**config.mk**
```make
export PLATFORM = ihp-sg13g2
export DESIGN_NAME = qpu_exu_qiu_evq
export DESIGN_NICKNAME = d
export VERILOG_FILES = /design/src/rtl/qpu_evq_pkg.sv /design/src/rtl/qpu_evq_fifo.sv /design/src/rtl/qpu_exu_qiu_evq.sv
export SDC_FILE = /design/constraint.sdc
export NUM_CORES = 1
export LEC_CHECK = 0
export ABC_AREA = 1
export BUFFER_PORTS_ARGS = -buffer_cell sg13g2_buf_2
export CORE_ASPECT_RATIO = 0.7
export CORE_MARGIN = 18
export CORE_UTILIZATION = 35
export CTS_CLUSTER_SIZE = 4
export DETAILED_ROUTE_END_ITERATION = 16
export PLACE_DENSITY = 0.53
export SLEW_MARGIN = 5
export SYNTH_ARGS = -nofsm -noshare
export SYNTH_HDL_FRONTEND = slang
export SYNTH_HIERARCHICAL = 1
export SYNTH_SLANG_ARGS = --single-unit
```
**constraint.sdc**
```tcl
create_clock -name clk -period 2.2 [get_ports clk]
set_input_delay 0.22 -clock clk [delete_from_list [all_inputs] [get_ports clk]]
set_output_delay 0.22 -clock clk [all_outputs]
set_load 0.02 [all_outputs]
```
**src/rtl/qpu_evq_pkg.sv**
```systemverilog
// Shared types and helpers for the QIU event queue: slot layout, derived widths,
// accumulator state encoding and the wrap-safe due comparison.
package qpu_evq_pkg;

  typedef enum logic {
    ACC_EMPTY = 1'b0,
    ACC_OPEN  = 1'b1
  } acc_state_e;

  function automatic int event_num(input int qubit_num);
    return qubit_num + 2;
  endfunction

  function automatic int edata_w(input int qubit_num, input int opc_w);
    return (qubit_num + 1) * opc_w + qubit_num;
  endfunction

  function automatic int xy_off(input int k, input int opc_w);
    return k * opc_w;
  endfunction

  function automatic int z_off(input int qubit_num, input int opc_w);
    return qubit_num * opc_w;
  endfunction

  function automatic int meas_off(input int qubit_num, input int opc_w);
    return (qubit_num + 1) * opc_w;
  endfunction

  // Due when (tmr - head_t) mod 2^time_w has a clear MSB; the low bits of a wide
  // subtraction of zero-extended operands equal the modular difference.
  function automatic logic is_due(input logic [63:0] tmr, input logic [63:0] head_t,
                                  input int time_w);
    logic [63:0] diff_s;
    diff_s = tmr - head_t;
    return ~diff_s[time_w-1];
  endfunction

endpackage

```
**src/rtl/qpu_evq_fifo.sv**
```systemverilog
// Synchronous bundle FIFO with full/empty/level; a push into a full FIFO is dropped
// even when a pop happens in the same cycle.
module qpu_evq_fifo #(
  parameter  int WIDTH = 8,
  parameter  int DEPTH = 8,
  localparam int AW    = $clog2(DEPTH),
  localparam int LVL_W = AW + 1
) (
  input  logic             clk,
  input  logic             rst,
  input  logic             push,
  input  logic [WIDTH-1:0] push_data,
  input  logic             pop,
  output logic [WIDTH-1:0] pop_data,
  output logic             full,
  output logic             empty,
  output logic [LVL_W-1:0] level
);

  logic [WIDTH-1:0] mem_r [DEPTH];
  logic [AW-1:0]    wr_ptr_r;
  logic [AW-1:0]    rd_ptr_r;
  logic [LVL_W-1:0] level_r;
  logic             wr_en_s;
  logic             rd_en_s;

  assign full     = (level_r == LVL_W'(DEPTH));
  assign empty    = (level_r == '0);
  assign level    = level_r;
  assign pop_data = mem_r[rd_ptr_r];
  assign wr_en_s  = push & ~full;
  assign rd_en_s  = pop & ~empty;

  // Storage, pointers and occupancy; reset clears the array so outputs read as zero.
  always_ff @(posedge clk) begin
    if (rst) begin
      wr_ptr_r <= '0;
      rd_ptr_r <= '0;
      level_r  <= '0;
      for (int i = 0; i < DEPTH; i++) begin
        mem_r[i] <= '0;
      end
    end else begin
      if (wr_en_s) begin
        mem_r[wr_ptr_r] <= push_data;
        wr_ptr_r        <= wr_ptr_r + AW'(1);
      end
      if (rd_en_s) begin
        rd_ptr_r <= rd_ptr_r + AW'(1);
      end
      case ({wr_en_s, rd_en_s})
        2'b10:   level_r <= level_r + LVL_W'(1);
        2'b01:   level_r <= level_r - LVL_W'(1);
        default: level_r <= level_r;
      endcase
    end
  end

endmodule

```
**src/rtl/qpu_exu_qiu_evq.sv**
```systemverilog
// QIU event queue: formats instructions into XY/Z/measure slots, merges same-time-point
// instructions, queues bundles and issues each when the timer reaches its timestamp.
// Optional build macro QPU_EVQ_LATE_CNT_EN adds late-issue pulse and saturating counter.
module qpu_exu_qiu_evq
  import qpu_evq_pkg::*;
#(
  parameter  int QUBIT_NUM = 8,
  parameter  int OPC_W     = 8,
  parameter  int TIME_W    = 16,
  parameter  int DEPTH     = 8,
  localparam int EVENT_NUM = event_num(QUBIT_NUM),
  localparam int EDATA_W   = edata_w(QUBIT_NUM, OPC_W),
  localparam int LVL_W     = $clog2(DEPTH) + 1
) (
  input  logic                 clk,
  input  logic                 rst,
  input  logic                 i_valid,
  output logic                 i_ready,
  input  logic [QUBIT_NUM-1:0] i_rs1,
  input  logic [QUBIT_NUM-1:0] i_rs2,
  input  logic [OPC_W-1:0]     i_opc1,
  input  logic [OPC_W-1:0]     i_opc2,
  input  logic                 i_qop1_gate,
  input  logic                 i_qop2_gate,
  input  logic                 i_measure,
  input  logic                 i_ntp,
  input  logic [TIME_W-1:0]    i_tdata,
  input  logic                 i_flush,
  input  logic                 i_tmr_en,
  output logic                 o_valid,
  input  logic                 o_ready,
  output logic [EDATA_W-1:0]   o_edata,
  output logic [EVENT_NUM-1:0] o_oprand,
  output logic [TIME_W-1:0]    o_tdata,
  output logic [LVL_W-1:0]     o_level,
  output logic [TIME_W-1:0]    o_tmr
`ifdef QPU_EVQ_LATE_CNT_EN
  ,
  output logic                 o_late,
  output logic [15:0]          o_late_cnt
`endif
);

  localparam int Z_OFF    = z_off(QUBIT_NUM, OPC_W);
  localparam int MEAS_OFF = meas_off(QUBIT_NUM, OPC_W);
  localparam int ENTRY_W  = TIME_W + EVENT_NUM + EDATA_W;

  acc_state_e           acc_state_r;
  logic [EDATA_W-1:0]   acc_edata_r;
  logic [EVENT_NUM-1:0] acc_oprand_r;
  logic [TIME_W-1:0]    acc_tdata_r;
  logic [TIME_W-1:0]    tmr_r;

  logic [EDATA_W-1:0]   fmt_edata_s;
  logic [EVENT_NUM-1:0] fmt_oprand_s;
  logic [EDATA_W-1:0]   merge_edata_s;
  logic [EVENT_NUM-1:0] merge_oprand_s;

  logic                 fifo_full_s;
  logic                 fifo_empty_s;
  logic [ENTRY_W-1:0]   head_s;
  logic [TIME_W-1:0]    head_t_s;
  logic                 acc_open_s;
  logic                 accept_s;
  logic                 ntp_push_s;
  logic                 flush_push_s;
  logic                 push_s;
  logic                 pop_s;
  logic                 due_s;

  assign acc_open_s   = (acc_state_r == ACC_OPEN);
  assign i_ready      = ~rst & ~i_flush & ~(acc_open_s & i_ntp & fifo_full_s);
  assign accept_s     = i_valid & i_ready;
  assign ntp_push_s   = accept_s & acc_open_s & i_ntp;
  assign flush_push_s = acc_open_s & i_flush & ~fifo_full_s;
  assign push_s       = ntp_push_s | flush_push_s;

  assign head_t_s = head_s[EDATA_W+EVENT_NUM +: TIME_W];
  assign due_s    = is_due(64'(tmr_r), 64'(head_t_s), TIME_W);
  assign o_valid  = ~fifo_empty_s & due_s;
  assign pop_s    = o_valid & o_ready;
  assign o_edata  = head_s[0 +: EDATA_W];
  assign o_oprand = head_s[EDATA_W +: EVENT_NUM];
  assign o_tdata  = head_t_s;
  assign o_tmr    = tmr_r;

  // Format one instruction into slots; opc2 wins over opc1 on a shared XY slot.
  always_comb begin
    fmt_edata_s  = '0;
    fmt_oprand_s = '0;
    if (i_measure) begin
      fmt_edata_s[MEAS_OFF +: QUBIT_NUM] = i_rs1;
      fmt_oprand_s[QUBIT_NUM+1]          = 1'b1;
    end else begin
      for (int k = 0; k < QUBIT_NUM; k++) begin
        if (i_rs2[k] & ~i_qop2_gate) begin
          fmt_edata_s[xy_off(k, OPC_W) +: OPC_W] = i_opc2;
          fmt_oprand_s[k]                        = 1'b1;
        end else if (i_rs1[k] | i_qop1_gate) begin
          fmt_edata_s[xy_off(k, OPC_W) +: OPC_W] = i_opc1;
          fmt_oprand_s[k]                        = 1'b1;
        end else begin
          fmt_oprand_s[k] = 1'b0;
        end
      end
    end
    if (i_qop2_gate) begin
      fmt_edata_s[Z_OFF +: OPC_W] = i_opc2;
      fmt_oprand_s[QUBIT_NUM]     = 1'b1;
    end else begin
      fmt_oprand_s[QUBIT_NUM] = 1'b0;
    end
  end

  // Merge: written slots overwrite, unwritten slots keep the accumulator contents.
  always_comb begin
    merge_edata_s  = acc_edata_r;
    merge_oprand_s = acc_oprand_r | fmt_oprand_s;
    for (int k = 0; k < QUBIT_NUM; k++) begin
      if (fmt_oprand_s[k]) begin
        merge_edata_s[xy_off(k, OPC_W) +: OPC_W] = fmt_edata_s[xy_off(k, OPC_W) +: OPC_W];
      end else begin
        merge_edata_s[xy_off(k, OPC_W) +: OPC_W] = acc_edata_r[xy_off(k, OPC_W) +: OPC_W];
      end
    end
    if (fmt_oprand_s[QUBIT_NUM]) begin
      merge_edata_s[Z_OFF +: OPC_W] = fmt_edata_s[Z_OFF +: OPC_W];
    end else begin
      merge_edata_s[Z_OFF +: OPC_W] = acc_edata_r[Z_OFF +: OPC_W];
    end
    if (fmt_oprand_s[QUBIT_NUM+1]) begin
      merge_edata_s[MEAS_OFF +: QUBIT_NUM] = fmt_edata_s[MEAS_OFF +: QUBIT_NUM];
    end else begin
      merge_edata_s[MEAS_OFF +: QUBIT_NUM] = acc_edata_r[MEAS_OFF +: QUBIT_NUM];
    end
  end

  // Accumulator FSM: load on first accept or new time point, merge otherwise.
  always_ff @(posedge clk) begin
    if (rst) begin
      acc_state_r  <= ACC_EMPTY;
      acc_edata_r  <= '0;
      acc_oprand_r <= '0;
      acc_tdata_r  <= '0;
    end else if (flush_push_s) begin
      acc_state_r  <= ACC_EMPTY;
      acc_edata_r  <= '0;
      acc_oprand_r <= '0;
      acc_tdata_r  <= '0;
    end else if (accept_s) begin
      acc_state_r <= ACC_OPEN;
      if (!acc_open_s || i_ntp) begin
        acc_edata_r  <= fmt_edata_s;
        acc_oprand_r <= fmt_oprand_s;
        acc_tdata_r  <= i_tdata;
      end else begin
        acc_edata_r  <= merge_edata_s;
        acc_oprand_r <= merge_oprand_s;
      end
    end
  end

  // Free-running timestamp timer, wraps modulo 2^TIME_W.
  always_ff @(posedge clk) begin
    if (rst) begin
      tmr_r <= '0;
    end else if (i_tmr_en) begin
      tmr_r <= tmr_r + TIME_W'(1);
    end
  end

  qpu_evq_fifo #(
    .WIDTH (ENTRY_W),
    .DEPTH (DEPTH)
  ) u_fifo (
    .clk       (clk),
    .rst       (rst),
    .push      (push_s),
    .push_data ({acc_tdata_r, acc_oprand_r, acc_edata_r}),
    .pop       (pop_s),
    .pop_data  (head_s),
    .full      (fifo_full_s),
    .empty     (fifo_empty_s),
    .level     (o_level)
  );

`ifdef QPU_EVQ_LATE_CNT_EN
  // Late-issue pulse and saturating count for bundles popped after their time point.
  always_ff @(posedge clk) begin
    if (rst) begin
      o_late     <= 1'b0;
      o_late_cnt <= 16'd0;
    end else begin
      o_late <= pop_s & (tmr_r != head_t_s);
      if (pop_s && (tmr_r != head_t_s) && (o_late_cnt != 16'hFFFF)) begin
        o_late_cnt <= o_late_cnt + 16'd1;
      end
    end
  end
`endif

endmodule

```
**ihp-sg13g2_excerpts/config.mk**
```make
# Excerpt of ihp-sg13g2/config.mk
# A value set with ?= is a default, which the design's own settings replace.
export DONT_USE_CELLS += \
sg13g2_lgcp_1 \
sg13g2_sighold \
sg13g2_slgcp_1 \
sg13g2_dfrbp_2
export MIN_ROUTING_LAYER    ?= Metal2
export MAX_ROUTING_LAYER    ?= Metal5
```
**ihp-sg13g2_excerpts/tech.lef**
```lef
# Excerpt of ihp-sg13g2/lef/sg13g2_tech.lef
LAYER Metal2
  TYPE ROUTING ;
  DIRECTION VERTICAL ;
  PITCH 0.48 ;
  WIDTH 0.20 ;
END Metal2
LAYER Metal3
  TYPE ROUTING ;
  DIRECTION HORIZONTAL ;
  PITCH 0.42 ;
  WIDTH 0.20 ;
END Metal3
LAYER Metal4
  TYPE ROUTING ;
  DIRECTION VERTICAL ;
  PITCH 0.48 ;
  WIDTH 0.20 ;
END Metal4
LAYER Metal5
  TYPE ROUTING ;
  DIRECTION HORIZONTAL ;
  PITCH 0.42 ;
  WIDTH 0.20 ;
END Metal5
# Excerpt of ihp-sg13g2/lef/sg13g2_stdcell.lef
SITE CoreSite
  CLASS CORE ;
  SIZE 0.48 BY 3.78 ;
END CoreSite
```
**ihp-sg13g2_excerpts/setRC.tcl**
```tcl
# Excerpt of ihp-sg13g2/setRC.tcl
# kohm/um and pF/um, for estimates until the routed wires are extracted.
set_layer_rc -layer Metal2 -resistance 2.53519E-03 -capacitance 1.69121E-04
set_layer_rc -layer Metal3 -resistance 1.54329E-03 -capacitance 1.82832E-04
set_layer_rc -layer Metal4 -resistance 6.31424E-04 -capacitance 1.66454E-04
set_layer_rc -layer Metal5 -resistance 6.84051E-04 -capacitance 8.57431E-05
set_wire_rc -signal -resistance 2.07259E-03 -capacitance 1.73072E-04
set_wire_rc -clock -resistance 2.48603E-03 -capacitance 1.44812E-04
```
**ihp-sg13g2_excerpts/cells.lib**
```liberty
/* Excerpt of the cell library that the flow read, with its values unchanged. Cells: for some kinds
   of gate, the type with the most total area after synthesis of run 1. Some cells of the worst
   setup path after synthesis of run 1 are included. Delay tables are given for some arcs of that
   path, cut to the rows and columns near its slews and loads. Where several tables fit an arc's
   edges, the slowest sets its delay; tables that set no delay on this path are left out. Further
   tables are examples, with their first few index points only. Other cells, attributes and tables
   are omitted. */
/* ihp-sg13g2/lib/sg13g2_stdcell_typ_1p20V_25C.lib */
library (sg13g2_stdcell_typ_1p20V_25C) {
  delay_model : table_lookup;
  capacitive_load_unit (1,pf);
  leakage_power_unit : "1pW";
  time_unit : "1ns";
  voltage_unit : "1V";
  nom_temperature : 25;
  nom_voltage : 1.2;
  operating_conditions (sg13g2_stdcell_typ_1p20V_25C) {
    process : 1;
    temperature : 25;
    voltage : 1.2;
  }
  power_lut_template (POWER_7x7ds1) {
    variable_1 : input_transition_time;
    variable_2 : total_output_net_capacitance;
  }
  lu_table_template (TIMING_DELAY_7x7ds1) {
    variable_1 : input_net_transition;
    variable_2 : total_output_net_capacitance;
  }
  power_lut_template (passive_POWER_7x1ds1) {
    variable_1 : input_transition_time;
  }
  cell (sg13g2_a21oi_1) {
    area : 9.072;
    cell_leakage_power : 114.477;
    pin (Y) {
      direction : "output";
      function : "!((A1*A2)+B1)";
      max_capacitance : 0.3;
      timing () {
        related_pin : "B1";
        timing_sense : negative_unate;
        timing_type : combinational;
        when : "(A1 * !A2)";
        cell_rise (TIMING_DELAY_7x7ds1) {
          index_1 ("0.0186, 0.0966");
          index_2 ("0.001, 0.0234, 0.039, 0.0648");
          values ( \
            "0.0442518, 0.177882, 0.26846, 0.41776", \
            "0.0714742, 0.213119, 0.303945, 0.453705" \
          );
        }
      }
    }
    pin (A1) {
      direction : "input";
      capacitance : 0.00301392;
      rise_capacitance : 0.00298592;
      fall_capacitance : 0.00304192;
    }
    pin (A2) {
      direction : "input";
      capacitance : 0.00304949;
      rise_capacitance : 0.00309582;
      fall_capacitance : 0.00300316;
    }
    pin (B1) {
      direction : "input";
      capacitance : 0.00287829;
      rise_capacitance : 0.0029488;
      fall_capacitance : 0.00280779;
    }
  }
  cell (sg13g2_dfrbpq_1) {
    area : 48.9888;
    cell_leakage_power : 510.516;
    pin (Q) {
      direction : "output";
      function : "IQ";
      max_capacitance : 0.3;
      timing () {
        related_pin : "CLK";
        timing_sense : non_unate;
        timing_type : rising_edge;
        cell_fall (TIMING_DELAY_7x7ds1) {
          index_1 ("0.0186, 0.0966");
          index_2 ("0.001, 0.0234");
          values ( \
            "0.154285, 0.209118", \
            "0.191894, 0.246853" \
          );
        }
      }
    }
    pin (CLK) {
      direction : "input";
      capacitance : 0.00276968;
      rise_capacitance : 0.00296935;
      fall_capacitance : 0.00253673;
      internal_power () {
        rise_power (passive_POWER_7x1ds1) {
          index_1 ("0.0186, 0.0966, 0.174");
          values ( \
            "0.0110468, 0.0106605, 0.0106869" \
          );
        }
      }
    }
    pin (D) {
      direction : "input";
      capacitance : 0.00141962;
      rise_capacitance : 0.00140953;
      fall_capacitance : 0.00142972;
    }
    pin (RESET_B) {
      direction : "input";
      capacitance : 0.00508666;
      rise_capacitance : 0.00509659;
      fall_capacitance : 0.00507838;
    }
    ff (IQ,IQN) {
      clear : "RESET_B'";
      clocked_on : "CLK";
      next_state : "D";
    }
  }
  cell (sg13g2_inv_1) {
    area : 5.4432;
    cell_leakage_power : 63.0032;
    pin (Y) {
      direction : "output";
      function : "!(A)";
      max_capacitance : 0.3;
    }
    pin (A) {
      direction : "input";
      capacitance : 0.00286745;
      rise_capacitance : 0.0029192;
      fall_capacitance : 0.00281571;
    }
  }
  cell (sg13g2_nand2_1) {
    area : 7.2576;
    cell_leakage_power : 81.2456;
    pin (Y) {
      direction : "output";
      function : "!(A*B)";
      max_capacitance : 0.3;
    }
    pin (A) {
      direction : "input";
      capacitance : 0.00288593;
      rise_capacitance : 0.00292764;
      fall_capacitance : 0.00284422;
    }
    pin (B) {
      direction : "input";
      capacitance : 0.00297812;
      rise_capacitance : 0.00309603;
      fall_capacitance : 0.0028602;
    }
  }
  cell (sg13g2_nand2b_1) {
    area : 9.072;
    pin (Y) {
      direction : "output";
      function : "!(!A_N*B)";
      max_capacitance : 0.3;
      timing () {
        related_pin : "A_N";
        timing_sense : positive_unate;
        timing_type : combinational;
        cell_rise (TIMING_DELAY_7x7ds1) {
          index_1 ("0.174, 0.3294");
          index_2 ("0.001, 0.0234");
          values ( \
            "0.106475, 0.173123", \
            "0.136113, 0.205001" \
          );
        }
      }
    }
    pin (A_N) {
      direction : "input";
      capacitance : 0.00224218;
      rise_capacitance : 0.0022721;
      fall_capacitance : 0.00221226;
    }
    pin (B) {
      direction : "input";
      capacitance : 0.00302537;
      rise_capacitance : 0.00314371;
      fall_capacitance : 0.00290704;
    }
  }
  cell (sg13g2_nor2b_1) {
    area : 9.072;
    pin (Y) {
      direction : "output";
      function : "!(A+!B_N)";
      max_capacitance : 0.3;
      timing () {
        related_pin : "B_N";
        timing_sense : positive_unate;
        timing_type : combinational;
        cell_rise (TIMING_DELAY_7x7ds1) {
          index_1 ("0.0186, 0.0966");
          index_2 ("0.001, 0.0234");
          values ( \
            "0.0718906, 0.203199", \
            "0.105429, 0.236985" \
          );
        }
      }
    }
    pin (A) {
      direction : "input";
      capacitance : 0.00292348;
      rise_capacitance : 0.00299738;
      fall_capacitance : 0.00284958;
    }
    pin (B_N) {
      direction : "input";
      capacitance : 0.00226593;
      rise_capacitance : 0.00229613;
      fall_capacitance : 0.00223574;
    }
  }
  cell (sg13g2_o21ai_1) {
    area : 9.072;
    cell_leakage_power : 126.64;
    pin (Y) {
      direction : "output";
      function : "!((A1+A2)*B1)";
      max_capacitance : 0.3;
      timing () {
        related_pin : "A2";
        timing_sense : negative_unate;
        timing_type : combinational;
        cell_rise (TIMING_DELAY_7x7ds1) {
          index_1 ("0.0186, 0.0966");
          index_2 ("0.001, 0.0234");
          values ( \
            "0.0584838, 0.216364", \
            "0.0878974, 0.251992" \
          );
        }
      }
      internal_power () {
        related_pin : "B1";
        rise_power (POWER_7x7ds1) {
          index_1 ("0.0186, 0.0966");
          index_2 ("0.001, 0.0234, 0.039");
          values ( \
            "0.00172614, 0.00224959, 0.00224182", \
            "0.00156982, 0.00200902, 0.00204874" \
          );
        }
      }
    }
    pin (A1) {
      direction : "input";
      capacitance : 0.00337155;
      rise_capacitance : 0.00346418;
      fall_capacitance : 0.00327892;
    }
    pin (A2) {
      direction : "input";
      capacitance : 0.0033406;
      rise_capacitance : 0.00352754;
      fall_capacitance : 0.00315366;
    }
    pin (B1) {
      direction : "input";
      capacitance : 0.00320963;
      rise_capacitance : 0.00329962;
      fall_capacitance : 0.00311964;
    }
  }
}
```
# Cells and area after synthesis of run 1, for the excerpt's cell types
# synth_cell_usage
lib_cell,count,area_um2
dfrbpq_1,984,48205.0
o21ai_1,1370,12428.6
nand2_1,1097,7961.6
a21oi_1,423,3837.5
inv_1,507,2759.7
nand2b_1,114,1034.2
nor2b_1,5,45.4
other types (26),1009,10435.3
total,5509,86707.2

# Worst setup path after synthesis of run 1, arc by arc
# Ideal clock, no wire load.
# synth_path_start
kind,register -> register
launch_clk_at_ns,0.0000
# synth_path_arcs
lib_cell,pins,edge_in_out,input_slew_ns,load_cap_pF,cell_delay_ns
dfrbpq_1,CLK to Q,rise to fall,0.0000,0.0026,0.1492
buf_2,A to X,fall to fall,0.0190,0.0140,0.0787
inv_1,A to Y,fall to rise,0.0346,0.0122,0.0591
buf_2,A to X,rise to rise,0.0594,0.0242,0.1115
buf_1,A to X,rise to rise,0.0612,0.0330,0.1607
o21ai_1,B1 to Y,rise to fall,0.1425,0.0032,0.0701
o21ai_1,A2 to Y,fall to rise,0.0527,0.0030,0.0856
nor2_1,B to Y,rise to fall,0.0712,0.0028,0.0418
a21oi_1,B1 to Y,fall to rise,0.0409,0.0254,0.1996
nand2b_1,A_N to Y,rise to rise,0.2348,0.0066,0.1349
nand4_1,B to Y,rise to fall,0.0599,0.0056,0.1218
nor4_1,D to Y,fall to rise,0.1026,0.0031,0.1226
(+3 left out),-,-,-,-,-
nand3_1,A to Y,fall to rise,0.0488,0.0031,0.0416
nand2b_1,B to Y,rise to fall,0.0450,0.0057,0.0663
nor3_1,C to Y,fall to rise,0.0496,0.0031,0.0838
nand2_1,B to Y,rise to fall,0.0830,0.0088,0.0911
inv_1,A to Y,fall to rise,0.0667,0.0088,0.0600
nand2_1,A to Y,rise to fall,0.0523,0.0028,0.0484
nand2_1,A to Y,fall to rise,0.0353,0.0058,0.0421
nand2_1,A to Y,rise to fall,0.0442,0.0057,0.0586
nand2_1,A to Y,fall to rise,0.0487,0.0058,0.0465
nand2_1,A to Y,rise to fall,0.0417,0.0029,0.0454
nand2b_1,B to Y,fall to rise,0.0337,0.0023,0.0351
nor2b_1,B_N to Y,rise to rise,0.0270,0.0014,0.0779
# synth_capture
arrival_time_ns,2.1956
required_ns,2.0791
setup_slack_ns,-0.1165

==> out/qor.yml, run 1 <==
fin_area_mm2: 0.122
vias: 41800
fin_crit_ns: 2.45
path_depth: 25
routabilityCongestion: 0.461
setup_viol: 13
worst_path_max_delay_cell: "dfrbpq_2"
crit_arrival_ns: 2.76
antenna_cells: 0
syn_inst: 5509
cpPeakStageDelay_ns: 0.22
cts_tree: "done"
relSlewSlack_pct: 86.3
multiInputGateArea_mm2: 0.0313
worstMarginPinSlew_ns: 0.342
r2r_end: "u_fifo/level[2]"
num_io_pins: 186
rrSetupSlack_ns: -0.25
vdd_drop_max_uv: 24300
port_buffers: 185
clk_path_buf_depth: 4
grt_max_degree: 17
run_status: "complete, but fails checks"
num-fill-cells: 13900
fin_nets: 7585
drc_errors: 0
clock_sinks: 984
drt-total-wl_um: 215000
initial_utilization_pct: 35.4
total_power_mw: 55.9
endpoint: "u_fifo/level[2]"
grt_pass1_wl_um: 317000
seq_area_mm2: 0.0482
drv_fanout: 1
via_per_inst: 5.55
setup.worst_path.start_class: "register"
power.leakage_nw: 8660
min_path_type: "input pin to register"
num_tap_cells: 0
dp_hpwl_um: 164000
cap_violations: 0
critPathKind: "register to register"
finalCritPeriodShare_pct: 112
violations: "max-fanout violations, negative setup slack"
dpl_cell_area_mm2: 0.101
slew_violations: 0
core-area_mm2: 0.245
detail_route.wl_per_cell_um: 28.5
layout.cells.most_common: "o21ai_1"
layout_common_cells: "1370 x o21ai_1, 1075 x nand2_1, 984 x tiehi"
rsz0062_at_grt: "yes"
end_kind: "register"
grt_overflow_total: 0
synth_area_per_cell_um2: 15.7
r2r_cells: 25
p_per_area_mw_per_mm2: 458
first_iter_violations: 1803
cts_max_level: 6
finClkSkew_ns: 0.0102
area_growth_pct: 40.6
drive_gt1_share_pct: 17.7
path_buf_inv: 6
hold_viol_final: 0
drtAntennaViolNets: 0
syn_area_mm2: 0.0867
synth_warnings: 4
grt_usage_pct: 9.50
die-area_mm2: 0.285
ys_ff_latch: 984
clkTransAtPathRegs_ns: 0.02
die_w_um: 631
required_ns: 2.51
cts_buffers: 327
critical_path.top_delay_family: "simple AND/OR/NAND/NOR gates"
fp.dieH_um: 452
layout_setup_ws_ns: -0.254
cts_root_buf: "buf_16"
num_rows: 109
clk_latency_ns: 0.43
grt_pass1_vias: 43600
pre_cts_ws_ns: -0.526
dr.pass1.iters: 5
cp_max_fo: 7
fmax_ghz: 0.407
antenna_found_initial: 0
synth_cell_types: 33
ys_seq_area_share_pct: 55.6
min_delay_path_depth: 3
hold_ws_ns: 0.146
registers in the layout, summed over array words and instances, names as in the netlist, named ones only:
register,cells
u_fifo/mem_r,848
acc_edata_r,80
acc_tdata_r,16
o_tmr,16
acc_oprand_r,10
u_fifo/level,4
u_fifo/rd_ptr_r,3
u_fifo/wr_ptr_r,3
acc_open_s,1
worst reg2reg max path, stage delays in order, from the launching register on:
cell	delay, ns
dfrbpq_2	0.22
inv_4	0.05
buf_16	0.08
buf_16	0.07
buf_1	0.08
o21ai_1	0.06
o21ai_1	0.11
nor2_2	0.06
a21oi_2	0.09
nand2b_1	0.10
nand4_1	0.17
nor4_2	0.15
nand2_2	0.08
nand2_2	0.06
nand2_2	0.06
nand3_1	0.05
nand2b_1	0.07
buf_1	0.07
nor3_1	0.08
nand2_1	0.10
buf_2	0.11
nor2_2	0.09
o21ai_1	0.14
nand3_1	0.08
nand2_1	0.05
nor2b_1	0.06
worst min-delay path by stage:
stage	start	endpoint
finish	rst	u_fifo/wr_ptr_r[0]
global route	rst	u_fifo/wr_ptr_r[0]
CTS	rst	u_fifo/wr_ptr_r[0]
detailed placement	u_fifo/mem_r[0][89]	u_fifo/mem_r[0][89]
global placement	u_fifo/rd_ptr_r[2]	register
floorplan	u_fifo/rd_ptr_r[2]	register
cells in the mapped netlist, drive strengths merged:
cell type / instances / area (µm²)
o21ai: 1370 / 12400
nand2: 1102 / 8020
dfrbpq: 984 / 48200
inv: 514 / 2830
a21oi: 423 / 3840
buf: 417 / 5230
nor2: 290 / 2120
a22oi: 127 / 1380
nand2b: 115 / 1050
nand3: 112 / 1020
nor3: 24 / 254
nor2b: 10 / 109
nand4: 5 / 54.4
and2: 3 / 27.2
and3: 3 / 38.1
nand3b: 3 / 38.1
nor4: 2 / 21.8
tiehi: 2 / 14.5
a221oi: 1 / 14.5
xnor2: 1 / 14.5
xor2: 1 / 14.5
cell type report:
cell class	count	share of cell area, %
tie cells	984	5.86
flip-flops and latches	984	39.6
clock buffers	337	12.5
repair buffers	1124	14.0
multi-input cells	3592	25.7
inverters	514	2.37
metal layers:
| layer | vias up | global-route usage, % | wire length [µm] |
|---|---|---|---|
| Metal5 | - | 0 | 138 |
| Metal3 | 564 | 18.0 | 109000 |
| Metal1 | 22100 | - | - |
| Metal4 | 15 | 0.236 | 4690 |
| Metal2 | 19100 | 19.9 | 101000 |
through the flow:
stage,TNS (ns),instances,util (%)
after floorplan,0,6491,-
after global placement,-10.37,7104,41.0
after detailed placement,-30.63,7107,41.1
after CTS,-3.21,7516,48.9
after global routing,-16.15,7535,49.8
final,-2.27,7535,49.8
cell families (layout without fill, tap and decap cells):
family | Yosys count | after routing | share of synthesized area [%]
AOI/OAI and AO/OA | 1921 | 1921 | 20.4
xor gates and xnor gates | 2 | 2 | 0.0335
buffers and inverters | 931 | 1975 | 9.30
DFF | 984 | 984 | 55.6
other | 2 | 984 | 0.0167
and+or+nand+nor | 1669 | 1669 | 14.7
report_power, final:
group	switching, mW	total [mW]	internal (mW)
Sequential	0.0516	24.4	24.4
Combinational	0.857	1.31	0.452
Clock	7.97	30.2	22.2
repair_timing:
action / in CTS / in global routing
gates resized for setup: 519 / 233
endpoints found under the setup margin: 238 / 921
pin swaps: 67 / 65
endpoints found under the hold margin: 39 / 0
hold buffers: 34 / 0
setup buffers: 40 / 25
No activity file was read; power rests on OpenSTA's default activity.
==> run 2: changes to the inputs <==
Settings changed: ABC_AREA 1 to 0, GPL_TIMING_DRIVEN from default to 0.
==> run 2 against run 1 <==
- the run still ends with max-fanout violations, negative setup slack unresolved
- non-clock buffer count fell by 88
- via count is 15% lower
- critical path depth is 5 lower
- die area increased by 7.3%
- first-iteration DRC count fell by 16%
- area after synthesis rose by 7.9%
- fmax decreased by 4.2%
==> out/qor.yml, run 2 <==
worst_path_max_delay_cell: "dfrbpq_2"  # unchanged
top_regs: "u_fifo/mem_r (848), acc_edata_r (80)"  # unchanged
hold_ws_ns: 0.119  # was 0.146 ns
first_iter_violations: 1509  # was 1803
routabilityCongestion: 0.454  # was 0.461
synth_most_common_cell: "dfrbpq_1"  # was o21ai_1
critical_path.top_delay_family: "buffers and inverters"  # was simple AND/OR/NAND/NOR gates
synthFlopType: "dfrbpq_1"  # unchanged
cts_tree: "done"  # unchanged
slew_violations: 0  # unchanged
power.leakage_nw: 9930  # was 8660 nW
finalCritPeriodShare_pct: 116  # was 112%
rsz0062_at_grt: "yes"  # unchanged
path_common_cell: "buf_2"
min_path_type: "input pin to register"  # unchanged
synthTopCellsByCount: "984 x dfrbpq_1, 912 x mux2_1, 866 x nor2b_1"  # was 1370 x o21ai_1, 1097 x nand2_1, 984 x dfrbpq_1
die_w_um: 654  # was 631 µm
syn_inst: 4274  # was 5509
detail_route.wl_per_cell_um: 38.1  # was 28.5 µm
vias: 35700  # was 41800
routed.top_layer: "Metal5"  # unchanged
syn_area_mm2: 0.0935  # was 0.0867 mm²
ys_seq_area_share_pct: 51.5  # was 55.6%
clkTransAtPathRegs_ns: 0.02  # about the same
num-fill-cells: 15000  # was 13900
synth_top_area_share_pct: 51.5  # was 55.6%
dr.pass1.iters: 5  # unchanged
vdd_drop_max_uv: 7590  # was 24300 µV
num_rows: 114  # was 109
wl_metal2_um: 110000  # was 101000 µm
cpPeakStageDelay_ns: 0.22  # about the same
grt_overflow_total: 0  # unchanged
ys_ff_latch: 984  # unchanged
area_growth_pct: 30.8  # was 40.6%
fin_util_pct: 46.0  # was 49.8%
drc_errors: 0  # unchanged
largest_reg_flops: 848  # unchanged
setup.worst_path.start_class: "register"  # unchanged
path_cells: "buf_8, buf_2, buf_8, mux4_1, mux2_2, xnor2_1, nand4_1, buf_2, buf_1, nor3_2, a22oi_1, buf_2, a21o_1, a21oi_2, buf_8, nand2b_1, buf_2, o21ai_1, mux2_1, nor2_1"
layout_common_cells: "984 x tiehi, 977 x dfrbpq_1, 904 x mux2_1"  # was 1370 x o21ai_1, 1075 x nand2_1, 984 x tiehi
top_register: "u_fifo/mem_r"  # unchanged
grt_pass1_wl_um: 332000  # was 317000 µm
layout.cells.most_common: "tiehi"  # was o21ai_1
dr_wl_metal4_um: 4000  # was 4690 µm
critPathKind: "register to register"  # unchanged
synth_area_per_cell_um2: 21.9  # was 15.7 µm²
drt-total-wl_um: 234000  # was 215000 µm
fin_crit_ns: 2.56  # was 2.45 ns
fmax_ghz: 0.390  # was 0.407 GHz
yosys.area.top_type: "dfrbpq_1"  # unchanged
core-area_mm2: 0.266  # was 0.245 mm²
clk_path_buf_depth: 4  # unchanged
crit_arrival_ns: 2.87  # was 2.76 ns
seq_area_mm2: 0.0482  # about the same
dpl_cell_area_mm2: 0.104  # was 0.101 mm²
fin_area_mm2: 0.122  # about the same
cap_violations: 0  # unchanged
synth_cell_types: 36  # was 33
grt_usage_pct: 9.67  # was 9.50%
drtAntennaViolNets: 0  # unchanged
run_status: "complete, but fails checks"  # unchanged
hold_viol_final: 0  # unchanged
die-area_mm2: 0.306  # was 0.285 mm²
num_tap_cells: 0  # unchanged
cts_max_level: 6  # unchanged
clk_latency_ns: 0.43  # about the same
initial_utilization_pct: 35.2  # was 35.4%
fin_nets: 6209  # was 7585
layout_setup_ws_ns: -0.363  # was -0.254 ns
setup_viol: 30  # was 13
p_per_area_mw_per_mm2: 456  # was 458 mW/mm²
drv_fanout: 1  # unchanged
violations: "max-fanout violations, negative setup slack"  # unchanged
num_io_pins: 186  # unchanged
grt_max_degree: 17  # unchanged
fp.dieH_um: 468  # was 452 µm
via_per_inst: 5.79  # was 5.55
grt_pass1_vias: 38900  # was 43600
finClkSkew_ns: 0.0104  # was 0.0102 ns
multiInputGateArea_mm2: 0.0396  # was 0.0313 mm²
clock_sinks: 984  # unchanged
relSlewSlack_pct: 70.6  # was 86.3%
cp_max_fo: 8  # was 7
port_buffers: 166  # was 185
synthTopCellsByArea: "dfrbpq_1 52%, mux2_1 18%, mux4_1 8.6%"  # was dfrbpq_1 56%, o21ai_1 14%, nand2_1 9.2%
synth_warnings: 4  # unchanged
drive_gt1_share_pct: 13.7  # was 17.7%
worstMarginPinSlew_ns: 0.737  # was 0.342 ns
required_ns: 2.51  # about the same
dp_hpwl_um: 177000  # was 164000 µm
end_kind: "register"  # unchanged
antenna_found_initial: 1  # was 0
metal3_length_um: 121000  # was 109000 µm
path_buf_inv: 8  # was 6
cts_root_buf: "buf_16"  # unchanged
cts_buffers: 327  # unchanged
-- run 2: cell types whose count changed after synthesis, moves of 36 or more --
cell / before / now
inv_1: 507 / 11
mux4_1: 0 / 212
a22oi_1: 127 / 19
nand2_1: 1097 / 328
mux2_1: 0 / 912
nor2_1: 287 / 59
buf_2: 95 / 53
buf_1: 204 / 311
nand3_1: 112 / 76
nor2b_1: 5 / 866
nand2b_1: 114 / 26
a21oi_1: 423 / 210
o21ai_1: 1370 / 12
-- run 2: where the power goes --
| group | internal, mW | switching, mW | total (mW) |
|---|---|---|---|
| clock network | 22.2 | 8.11 | 30.3 |
| registers | 24.3 | 0.0338 | 24.4 |
| logic | 0.323 | 0.810 | 1.13 |
| total | 46.9 | 8.96 | 55.8 |
-- run 2: final cells by class --
class	count	area share [%]
sequential	984	39.4
multi-input combinational	2806	32.4
clock buffer	337	12.5
tie	984	5.84
buffer	462	4.93
timing repair buffer	574	4.89
inverter	12	0.0593
antenna	1	0.00445
-- run 2: what timing repair did --
item,CTS,global route
gates resized for setup,203,88
endpoints found under the hold margin,35,0
pin swaps,23,18
hold buffers,33,0
setup buffers,44,22
endpoints found under the setup margin,1067,683
-- run 2: per-stage QoR --
| step | setup slack (ns) | power (mW) | std cells | setup TNS [ns] |
|---|---|---|---|---|
| finish | -0.363 | 55.8 | 6160 | -4.13 |
| global route | -0.585 | 56.9 | 6159 | -15.86 |
| CTS | -0.390 | 55.9 | 6139 | -16.22 |
| detailed placement | -2.05 | 25.6 | 5731 | -648.35 |
| global placement | -1.60 | 25.5 | 5422 | -232.55 |
| floorplan | 0.00927 | 25.1 | 5256 | 0 |
-- run 2: worst register-to-register path, delay by kind of cell, from the launching register on --
kind | cells | stage delay [ns]
buffers and inverters | 8 | 0.90
AOI/OAI and AO/OA | 4 | 0.47
muxes | 3 | 0.45
and+or+nand+nor | 4 | 0.32
DFF | 1 | 0.22
xor gates and xnor gates | 1 | 0.09
-- run 2: cell families (layout without fill, tap and decap cells) --
logic type / after synthesis / count (layout) / synth area share, %
AOI/OAI and AO/OA: 265 / 265 / 2.72
DFF: 984 / 984 / 51.5
buffers and inverters: 482 / 1385 / 6.13
and+or+nand+nor: 1392 / 1392 / 12.9
muxes: 1124 / 1124 / 26.3
other: 2 / 985 / 0.0155
xor gates and xnor gates: 25 / 25 / 0.388
-- run 2: per-layer routing --
metal	vias up	global-route usage, %
Metal1	18500	-
Metal2	16800	20.1
Metal3	410	18.4
Metal4	13	0.183
Metal5	-	0
-- run 2: worst paths after layout --
path | startpoint | end | slack [ns] | cells past startpoint
max | register | u_fifo/level[3] | -0.36 | 20
min | i_opc2[5] | acc_edata_r[69] | 0.12 | 3
max reg2reg | register | u_fifo/level[3] | -0.36 | 20
min reg2reg | u_fifo/mem_r[7][103] | u_fifo/mem_r[7][103] | 0.30 | 2
